[config.mk]
export PLATFORM = ihp-sg13g2
export DESIGN_NAME = cofre_controller
export DESIGN_NICKNAME = d
export VERILOG_FILES = /design/src/rtl/cofre_controller.sv
export SDC_FILE = /design/constraint.sdc
export NUM_CORES = 1
export LEC_CHECK = 0
export BUFFER_PORTS_ARGS = -buffer_cell sg13g2_buf_2
export CAP_MARGIN = 15
export CELL_PAD_IN_SITES_DETAIL_PLACEMENT = 1
export CELL_PAD_IN_SITES_GLOBAL_PLACEMENT = 1
export CORE_MARGIN = 20
export CORE_UTILIZATION = 30
export DETAILED_ROUTE_END_ITERATION = 7
export PLACE_DENSITY = 0.55
export REMOVE_ABC_BUFFERS = 1
export SYNTH_ARGS = -nofsm -noshare
export SYNTH_HDL_FRONTEND = slang
export SYNTH_SLANG_ARGS = --single-unit
export TNS_END_PERCENT = 20
[constraint.sdc]
create_clock -name clk -period 1.9 [get_ports clk]
set_clock_uncertainty 0.2 [all_clocks]
set_input_delay 0.19 -clock clk [delete_from_list [all_inputs] [get_ports clk]]
set_output_delay 0.19 -clock clk [all_outputs]
set_load 0.03 [all_outputs]
[src/rtl/cofre_controller.sv]
// Master controller for the safe: sequences open / closed / blocked, counts wrong
// attempts, times the lockout and drives the bolt and alarm.
module cofre_controller #(
   parameter int BLOCK_CYCLES = 50000000,
   parameter int CNT_W        = 26
) (
   input  logic       clk,
   input  logic       reset,
   input  logic       B,
   input  logic       FECHA,
   input  logic       senha_ok,
   output logic [1:0] state,
   output logic [1:0] error_count,
   output logic       SPA,
   output logic       trava,
   output logic       alarme
);

   typedef enum logic [1:0] {
      AB  = 2'b00,
      FE  = 2'b01,
      BL  = 2'b10,
      ILL = 2'b11
   } state_t;

   localparam logic [CNT_W-1:0] CNT_LAST = CNT_W'(BLOCK_CYCLES - 1);

   // The state register stays a plain vector so the illegal code 11 is representable.
   logic [1:0]       state_q, state_d;
   logic [1:0]       err_q, err_d;
   logic             spa_q, spa_d;
   logic             trava_q, trava_d;
   logic             alarme_q, alarme_d;
   logic [CNT_W-1:0] cnt_q, cnt_d;
   logic             b_prev;
   logic             b_rise;

   assign b_rise = B & ~b_prev;

   always_ff @(posedge clk) begin
      if (reset) begin
         state_q  <= AB;
         err_q    <= 2'd0;
         spa_q    <= 1'b0;
         trava_q  <= 1'b0;
         alarme_q <= 1'b0;
         cnt_q    <= '0;
         b_prev   <= 1'b0;
      end else begin
         state_q  <= state_d;
         err_q    <= err_d;
         spa_q    <= spa_d;
         trava_q  <= trava_d;
         alarme_q <= alarme_d;
         cnt_q    <= cnt_d;
         b_prev   <= B;
      end
   end

   always_comb begin
      state_d  = state_q;
      err_d    = err_q;
      spa_d    = spa_q;
      trava_d  = trava_q;
      alarme_d = alarme_q;
      cnt_d    = cnt_q;
      case (state_t'(state_q))
         AB: begin
            // Programming wins over closing when both happen in the same cycle.
            if (b_rise && !spa_q) begin
               spa_d = 1'b1;
            end else if (FECHA && spa_q) begin
               state_d = FE;
               trava_d = 1'b1;
            end
         end
         FE: begin
            if (b_rise) begin
               if (senha_ok) begin
                  state_d = AB;
                  trava_d = 1'b0;
                  err_d   = 2'd0;
                  spa_d   = 1'b0;
               end else if (err_q < 2'd2) begin
                  err_d = err_q + 2'd1;
               end else begin
                  err_d    = 2'd3;
                  state_d  = BL;
                  alarme_d = 1'b1;
                  cnt_d    = '0;
               end
            end
         end
         BL: begin
            if (cnt_q == CNT_LAST) begin
               state_d  = FE;
               err_d    = 2'd0;
               alarme_d = 1'b0;
               cnt_d    = '0;
            end else begin
               cnt_d = cnt_q + CNT_W'(1);
            end
         end
         ILL: begin
            state_d  = BL;
            err_d    = 2'd3;
            trava_d  = 1'b1;
            alarme_d = 1'b1;
            cnt_d    = '0;
         end
      endcase
   end

   always_comb begin
      state       = state_q;
      error_count = err_q;
      SPA         = spa_q;
      trava       = trava_q;
      alarme      = alarme_q;
   end

endmodule

==> results of run 1 <==
## cell type report
class | instances | area share (%)
clock buffers | 9 | 3.15
clock inverters | 6 | 0.788
inverters | 9 | 1.18
multi-input cells | 163 | 42.1
flip-flops and latches | 34 | 40.2
tie cells | 34 | 5.95
repair buffers | 32 | 6.61
## Yosys cell counts, types with 5 or more instances
master / count / area, sq um
xor2_1: 16 / 232
nor3_2: 10 / 163
and2_1: 7 / 63.5
o21ai_1: 7 / 63.5
nor2_1: 22 / 160
nand3_1: 11 / 99.8
and3_1: 7 / 88.9
a221oi_1: 6 / 87.1
inv_1: 9 / 49.0
nor2b_1: 5 / 45.4
nand2_1: 15 / 109
a21oi_1: 13 / 118
dfrbpq_1: 34 / 1670
nand4_1: 19 / 207
## tightest hold or removal path, stage by stage
cell and delay, ps:
buf_2 90, nand2_1 60, a22oi_1 80, nor2_1 40
## power breakdown
part           internal, mW  switching (mW)  total (mW)
registers             0.976         0.00360       0.979
clock network         0.183           0.188       0.371
logic                0.0197          0.0378      0.0575
total                  1.18           0.229        1.41
## routing by layer
metal | wire, microns | part of all wire, % | vias up | GRT usage [%]
Metal1 | - | - | 902 | -
Metal4 | 0 | 0 | 0 | 0
Metal2 | 3500 | 54 | 739 | 10.7
Metal5 | 0 | 0 | - | 0
Metal3 | 3020 | 46 | 0 | 7.07
## state kept, by name (all words and copies together), names as in the netlist
signal       flops
SPA              1
alarme           1
b_prev           1
cnt_q           26
error_count      2
state            2
trava            1
## worst paths after layout
path                             endpoint  slack [ps]  cells past startpoint      from
worst max register to register  cnt_q[18]         290                      6  cnt_q[4]
worst min register to register     alarme         110                      2    alarme
worst max-delay path            cnt_q[10]         180                      8         B
worst min-delay path                  SPA          50                      4  senha_ok
## stage by stage
stage	worst slack [ps]	cell area (sq um)	cells	utilization, %	total power, mW
5_1_grt	52.1	4150	287	35.8	1.46
6_report	182	4150	287	35.8	1.41
2_1_floorplan	162	3710	240	-	1.02
3_5_place_dp	239	3950	270	34.1	1.05
3_3_place_gp	232	3950	270	34.1	1.05
4_1_cts	133	4150	287	35.8	1.42
## cells by family (layout without fill, tap and decap cells)
| group | after synthesis | after routing | share of synthesized area [%] |
|---|---|---|---|
| AND/OR/NAND/NOR | 114 | 114 | 32.0 |
| flip-flops | 34 | 34 | 46.1 |
| AO/OA/AOI/OAI | 31 | 31 | 9.14 |
| buffers and inverters | 21 | 56 | 5.28 |
| XOR/XNOR | 18 | 18 | 7.24 |
| other | 1 | 34 | 0.201 |
==> run metrics, run 1 <==
status=finished, final reports clean; Pwr Density=340 nW/um^2; mapped cell area=approximately 3600 sq um; CP arrival=1610 ps; relative slew slack=86.6%; Initial DRC Count=63; TritonCTS clock tree=built; data required time of the critical path=roughly 1800 ps; largest net degree at the start of global routing=9; clk sinks=34; Fmax=0.582 GHz; Post-DRT Antenna Nets=0; CP cell instances=dlygate4sd3_1 -> buf_2 -> nand2b_1 -> o21ai_1 -> buf_1 -> and3_1 -> nand3_1 -> a221oi_1; via/cell ratio=about 5.7; GP Congestion=0.453; crit-path max cell delay=~340 ps; root buffer cell=buf_4; Port Buf Inserts=11; most frequent cells in the layout=dfrbpq_1 (34), tiehi (34), nor2_1 (22); synthesized instance count=~220; maximum vdd drop=2.36 mV; Worst Tran Pin Value=roughly 340 ps; Hold/Removal Path Class=in2reg; WL final=6520 microns; Hold Buf Count CTS=2; Seq/Total Area, Yosys=46.1%; Layout area overhead=14.8%; # diodes=0; Multi-input gate area=1750 sq um; Seq. cell area=1670 sq um; Boundary Pins=12; initial antenna violation count=0; final cycle utilization of the critical path=90.4%; share of cells above drive strength 1=between 10% and 20%; tap cells=0; FP Rows=28; number of fillers in the final layout=840; Nets=288; Buf/Inv on CP=3; ys flop type=dfrbpq_1; Pins Over Slew Limit=0; number of gates resized after cts=0; H-tree depth=3; worst-case hold slack=about 54 ps; Die H=about 150 microns; drt drc=0; Yosys warnings=1; WL per Instance=~23 microns; total global-route track usage=4.35%; die area=22400 sq um; # setup viols final=0; slowest CP cell=dlygate4sd3_1; vias in the first global route=1832; FF+latch count, synth=34; vias=1641; Max Cap Viol=0; Mean Syn Cell Area=16.5 sq um; clock slew at reported path FFs=40 ps; GRT Residual Overflow=0; worst-path maximum fanout=8; first-pass GRT wire length=10700 microns; Crit Path Class=in2reg; Setup TNS=0 ps; CTS Buffer Depth=2; final hold vios=0; First-pass DRT Iterations=4; chip width=150 microns; # Post-CTS Setup Buffers=0; Num CTS Buffers=9; Top delay family on crit path=buffers and inverters; Starting Density=slightly above 30%; dpl hpwl=roughly 5000 microns; core region area=11600 sq um; unique cell type count in the Yosys netlist=30; RSZ-0062 raised after global routing=no; max-fanout violation count=0; Static Leak=454 nW; worst skew pair latency=~230 ps; Final min period=1720 ps; CP Capture Type=flip-flop; startpoint types=input port
No activity file was read; power rests on OpenSTA's default activity.
==> run 2, diff against run 1 <==
RECOVER_POWER = 50   (was not set)
==> run metrics, run 2 (synthesis results as in run 1) <==
drt drc=0 (unchanged); First-pass DRT Iterations=4 (unchanged); slowest CP cell=dlygate4sd3_1 (unchanged); Static Leak=454 nW (about the same); worst r2r src=cnt_q[4] (unchanged); Setup TNS=0 ps (unchanged); FP Rows=28 (unchanged); tap cells=0 (unchanged); RR Endpoint=cnt_q[18] (unchanged); CTS Buffer Depth=2 (unchanged); RSZ-0062 raised after global routing=no (unchanged); Pwr Density=341 nW/um^2 (was 340 nW/um^2); max-fanout violation count=0 (unchanged); worst-path maximum fanout=8 (unchanged); vias in the first global route=1832 (unchanged); dpl hpwl=4910 microns (unchanged); first-pass GRT wire length=10700 microns (unchanged); GP Congestion=0.453 (unchanged); reg-to-reg slack, setup=290 ps (about the same); max reg flops=26 (unchanged); clk sinks=34 (unchanged); Max Cap Viol=0 (unchanged); share of cells above drive strength 1=9.06% (was 12.2%); Port Buf Inserts=11 (unchanged); final hold vios=0 (unchanged); core region area=11600 sq um (unchanged); # diodes=0 (unchanged); TritonCTS clock tree=built (unchanged); number of gates resized after cts=0 (unchanged); Endpoint, Worst Hold=SPA (unchanged); CP arrival=1610 ps (about the same); GRT Residual Overflow=0 (unchanged); WL per Instance=22.7 microns (about the same); Hold Buf Count CTS=2 (unchanged); data required time of the critical path=1790 ps (about the same); startpoint types=input port (unchanged); Hold/Removal Path Class=in2reg (unchanged); Die H=150 microns (unchanged); # Post-CTS Setup Buffers=0 (unchanged); Layout area overhead=14.1% (was 14.8%); clock slew at reported path FFs=40 ps (about the same); via/cell ratio=5.74 (was 5.72); Crit Path Class=in2reg (unchanged); Num CTS Buffers=9 (unchanged); relative slew slack=86.6% (about the same); CP cell instances=dlygate4sd3_1 -> buf_2 -> nand2b_1 -> o21ai_1 -> buf_1 -> and3_1 -> nand3_1 -> a221oi_1 (unchanged); Initial DRC Count=80 (was 63); Nets=288 (unchanged); largest net degree at the start of global routing=9 (unchanged); initial antenna violation count=0 (unchanged); most frequent cells in the layout=dfrbpq_1 (34), tiehi (34), buf_1 (25) (was dfrbpq_1 (34), tiehi (34), nor2_1 (22)); CP Capture Type=flip-flop (unchanged); final cycle utilization of the critical path=90.5% (was 90.4%); crit-path max cell delay=340 ps (about the same); R2R depth=6 (unchanged); Worst Tran Pin Value=337 ps (was 335 ps); vias=1647 (was 1641); Pins Over Slew Limit=0 (unchanged); worst skew pair latency=230 ps (about the same); Worst Hold Path Cells=4 (unchanged); maximum vdd drop=2.33 mV (was 2.36 mV); HP Start=senha_ok (unchanged); chip width=150 microns (unchanged); Largest Register=cnt_q (unchanged); status=finished, final reports clean (unchanged); Fmax=0.581 GHz (was 0.582 GHz); total global-route track usage=4.35% (unchanged); Starting Density=31.2% (unchanged); worst-case hold slack=54.4 ps (was 54.5 ps); Final min period=1720 ps (about the same); Boundary Pins=12 (unchanged); Post-DRT Antenna Nets=0 (unchanged); die area=22400 sq um (unchanged); WL final=6510 microns (was 6520 microns); # setup viols final=0 (unchanged); root buffer cell=buf_4 (unchanged); H-tree depth=3 (unchanged); fin util=35.6% (was 35.8%)
[run 2: changes by cell type in the layout (fill, tap and decap cells not counted)]
cell	change
buf_2	-8
nor4_1	+1
nor4_2	-1
buf_1	+8
[run 2: worst max-delay path by stage]
stage / start / to / slack [ps] / cells after the start
final: B / cnt_q[10] / 180 / 8
after global routing: B / cnt_q[10] / 50 / 8
after CTS: B / cnt_q[10] / 130 / 8
after detailed placement: senha_ok / cnt_q[10] / 240 / 7
after global placement: senha_ok / cnt_q[10] / 230 / 7
after floorplan: state[0] / cnt_q[10] / 160 / 5
[run 2: worst max-delay path: cells and delay by family]
| family | cells | cell delay [ps] |
|---|---|---|
| AOI/OAI and AO/OA | 2 | 400 |
| buffers and inverters | 3 | 650 |
| and+or+nand+nor | 3 | 370 |
[run 2: layout make-up]
| class | instances | area [sq um] |
|---|---|---|
| clock buffer | 9 | 131 |
| fill | 843 | 7460 |
| sequential | 34 | 1670 |
| tie | 34 | 247 |
| inverter | 9 | 49.0 |
| multi-input combinational | 163 | 1740 |
| timing repair buffer | 32 | 259 |
| clock inverter | 6 | 32.7 |
[run 2: stage by stage]
| step | area (sq um) | setup WS, ps | cells | total power, mW |
|---|---|---|---|---|
| floorplan | 3710 | 162 | 240 | 1.02 |
| finish | 4120 | 180 | 287 | 1.41 |
| detailed placement | 3950 | 239 | 270 | 1.05 |
| CTS | 4150 | 133 | 287 | 1.42 |
| global placement | 3950 | 232 | 270 | 1.05 |
| global route | 4120 | 52.7 | 287 | 1.46 |
[run 2: metal layers]
| layer | wire length [microns] | global-route usage, % | share of wire [%] |
|---|---|---|---|
| Metal5 | 0 | 0 | 0 |
| Metal4 | 0 | 0 | 0 |
| Metal3 | 3020 | 7.07 | 46 |
| Metal2 | 3490 | 10.7 | 54 |
[run 2: report_power, final]
group | switching (mW) | total, mW | internal [mW]
Sequential | 0.00354 | 0.979 | 0.976
Clock | 0.187 | 0.370 | 0.183
Combinational | 0.0377 | 0.0558 | 0.0181
Total | 0.228 | 1.41 | 1.18
==> run 3, diff against run 2 <==
ABC_AREA = 1   (was not set)
CORE_ASPECT_RATIO = 1.1   (was not set)
PLACE_DENSITY = 0.56   (was 0.55)
==> run metrics, run 3 <==
status=finished, final reports clean (unchanged); NetSw=0.240 mW (was 0.228 mW); relative slew slack=89.8% (was 86.6%); core region area=10500 sq um (was 11600 sq um); Layout area overhead=16.5% (was 14.1%); largest net degree at the start of global routing=9 (unchanged); worst r2r src=cnt_q[0] (was cnt_q[4]); Routed Metal2 length=3410 microns (was 3490 microns); worst-path maximum fanout=7 (was 8); Worst Tran Pin Value=255 ps (was 337 ps); RR Endpoint=cnt_q[21] (was cnt_q[18]); max layer used=Metal4 (was Metal3); sw frac=16.9% (was 16.2%); Num CTS Buffers=9 (unchanged); Port Buf Inserts=11 (unchanged); Static Leak=395 nW (was 454 nW); # diodes=0 (unchanged); drt drc=0 (unchanged); top-count cell post-synth=nor2_1 (was dfrbpq_1); slowest CP cell=dlygate4sd3_1 (unchanged); dpl hpwl=4560 microns (was 4910 microns); GRT Residual Overflow=0 (unchanged); CTS Buffer Depth=2 (unchanged); H-tree depth=3 (unchanged); Crit. Startpoint=B (unchanged); vias in the first global route=1629 (was 1832); die area=20800 sq um (was 22400 sq um); max reg flops=26 (unchanged); startpoint types=input port (unchanged); Nets=296 (was 288); total global-route track usage=4.25% (was 4.35%); TritonCTS clock tree=built (unchanged); most frequent cells in the layout=nor2_1 (39), inv_1 (37), dfrbpq_1 (34), tiehi (34), nand2_1 (31) (was dfrbpq_1 (34), tiehi (34), buf_1 (25)); tap cells=0 (unchanged); CP Capture Type=flip-flop (unchanged); Die H=149 microns (was 150 microns); WL final=5860 microns (was 6510 microns); Post-DRT Antenna Nets=0 (unchanged); Buf/Inv on CP=6 (was 3); final hold vios=0 (unchanged); reg-to-reg slack, setup=270 ps (was 290 ps); FF+latch count, synth=34 (unchanged); Max Cap Viol=0 (unchanged); Yosys warnings=1 (unchanged); mapped cell area=3260 sq um (was 3610 sq um); Pwr Density=375 nW/um^2 (was 341 nW/um^2); number of fillers in the final layout=798 (was 843); share of cells above drive strength 1=8.14% (was 9.06%); dominant cells by area after synthesis=dfrbpq_1 (51%), nor2_1 (8.5%), nand2_1 (6.5%) (was dfrbpq_1 (46%), xor2_1 (6.4%), nand4_1 (5.7%)); First-pass DRT Iterations=4 (unchanged); CP arrival=1610 ps (about the same); sequential share of power=69.4% (was 69.7%); worst skew pair latency=230 ps (about the same); Fmax=0.583 GHz (was 0.581 GHz); Pins Over Slew Limit=0 (unchanged); combinational share of power=4.6% (was 4.0%); clock slew at reported path FFs=40 ps (about the same); # setup viols final=0 (unchanged); Final min period=1720 ps (about the same); Largest Register=cnt_q (unchanged); Int Pwr=1.18 mW (about the same); root buffer cell=buf_4 (unchanged); top cell types by occurrence after synthesis=nor2_1 (38), dfrbpq_1 (34), inv_1 (31), nand2_1 (29), a21oi_1 (23) (was dfrbpq_1 (34), nor2_1 (22), nand4_1 (19), xor2_1 (16), nand2_1 (15)); Mean Syn Cell Area=14.2 sq um (was 16.5 sq um); RSZ-0062 raised after global routing=no (unchanged); FP Rows=28 (unchanged); Setup crit end=cnt_q[12] (was cnt_q[10]); vias=1505 (was 1647); post-synth top area share=51.1% (was 46.1%); Initial DRC Count=78 (was 80); via/cell ratio=5.10 (was 5.74); R2R depth=9 (was 6); Total Power=1.42 mW (was 1.41 mW); WL per Instance=19.9 microns (was 22.7 microns); first-pass GRT wire length=9590 microns (was 10700 microns); area leader, netlist=dfrbpq_1 (unchanged); ys flop type=dfrbpq_1 (unchanged); maximum vdd drop=3.17 mV (was 2.33 mV); GP Congestion=0.469 (was 0.453); Top delay family on crit path=buffers and inverters (unchanged); Metal4 wire length=3 microns (was 0 microns); synthesized instance count=229 (was 219); Crit Path Class=in2reg (unchanged); Critical Path Stages=12 (was 8); initial antenna violation count=0 (unchanged); Setup TNS=0 ps (unchanged); max-fanout violation count=0 (unchanged); chip width=139 microns (was 150 microns); final cycle utilization of the critical path=90.3% (was 90.5%); Hold/Removal Path Class=in2reg (unchanged); Boundary Pins=12 (unchanged); clock share of power=26.1% (was 26.3%); Starting Density=31.1% (was 31.2%); CP cell instances=dlygate4sd3_1 -> buf_2 -> inv_1 -> nor2_1 -> inv_1 -> nor3_2 -> nor2_1 -> buf_2 -> nor2_1 -> nor2_2 -> inv_1 -> nor3_1 (was dlygate4sd3_1 -> buf_2 -> nand2b_1 -> o21ai_1 -> buf_1 -> and3_1 -> nand3_1 -> a221oi_1); data required time of the critical path=1790 ps (about the same); commonest non-fill, non-tap cell in the layout=nor2_1; unique cell type count in the Yosys netlist=21 (was 30); Seq/Total Area, Yosys=51.1% (was 46.1%); Metal3 wire len=2450 microns (was 3020 microns); crit-path max cell delay=360 ps (was 340 ps); clk sinks=34 (unchanged)
[run 3: worst reg2reg max path, stage delays in order (launching register included)]
cell and delay (ps):
dfrbpq_1 200, nand2_1 100, nor2_1 80, nand2_1 100, nor3_2 130, nand3_1 260, nor2_2 130, nand2_2 100
o21ai_1 100, nor2b_1 110
[run 3: metrics by stage]
stage	hold WS [ps]	utilization, %	cells	setup slack [ps]	cell area (sq um)
5_1_grt	14.3	36.3	295	23.3	3800
3_3_place_gp	89.5	34.8	279	283	3640
2_1_floorplan	42.7	-	260	326	3480
3_5_place_dp	89.9	34.8	279	225	3640
6_report	7.62	36.3	295	184	3800
4_1_cts	3.56	36.5	295	65.3	3820
[run 3: power groups by stage]
stage                     registers (mW)  clock network [mW]  logic, mW
after floorplan                     1.01                   0     0.0345
after global placement             0.999                   0     0.0669
after detailed placement           0.999                   0     0.0666
after CTS                          0.986               0.392     0.0681
after global routing               0.986               0.424     0.0754
final                              0.987               0.371     0.0654
[run 3: cell type report]
class	instances	area (sq um)	area share (%)
sequential	34	1670	43.9
multi-input combinational	161	1390	36.6
tie	34	247	6.50
inverter	31	169	4.45
timing repair buffer	20	163	4.30
clock buffer	9	131	3.44
clock inverter	6	32.7	0.860
[run 3: kinds of logic (layout without fill, tap and decap cells)]
logic type             Yosys count  count (layout)  share of synthesized area [%]
other                            1              34                          0.223
AOI/OAI and AO/OA               33              33                           9.19
DFF                             34              34                           51.1
and+or+nand+nor                128             128                           33.8
buffers and inverters           33              66                           5.68
[run 3: what timing repair did]
action,4_1_cts,5_1_grt
hold buffers,1,0
hold endpoints to repair,1,0
gates resized for setup,0,1
setup buffers,0,0
endpoints found under the setup margin,0,3
[run 3: how the worst min path moves through the flow]
stage | to | cells after the start | slack, ps | from
after floorplan | alarme | 1 | 40 | reset
after global placement | cnt_q[22] | 1 | 90 | cnt_q[22]
after detailed placement | cnt_q[22] | 1 | 90 | cnt_q[22]
after CTS | trava | 4 | 4 | senha_ok
after global routing | cnt_q[19] | 4 | 10 | reset
final | trava | 4 | 8 | senha_ok
[run 3: per-layer routing]
layer	track usage, %	vias to the layer above
Metal2	11.2	640
Metal5	0	-
Metal4	0	0
Metal1	-	863
Metal3	6.47	2
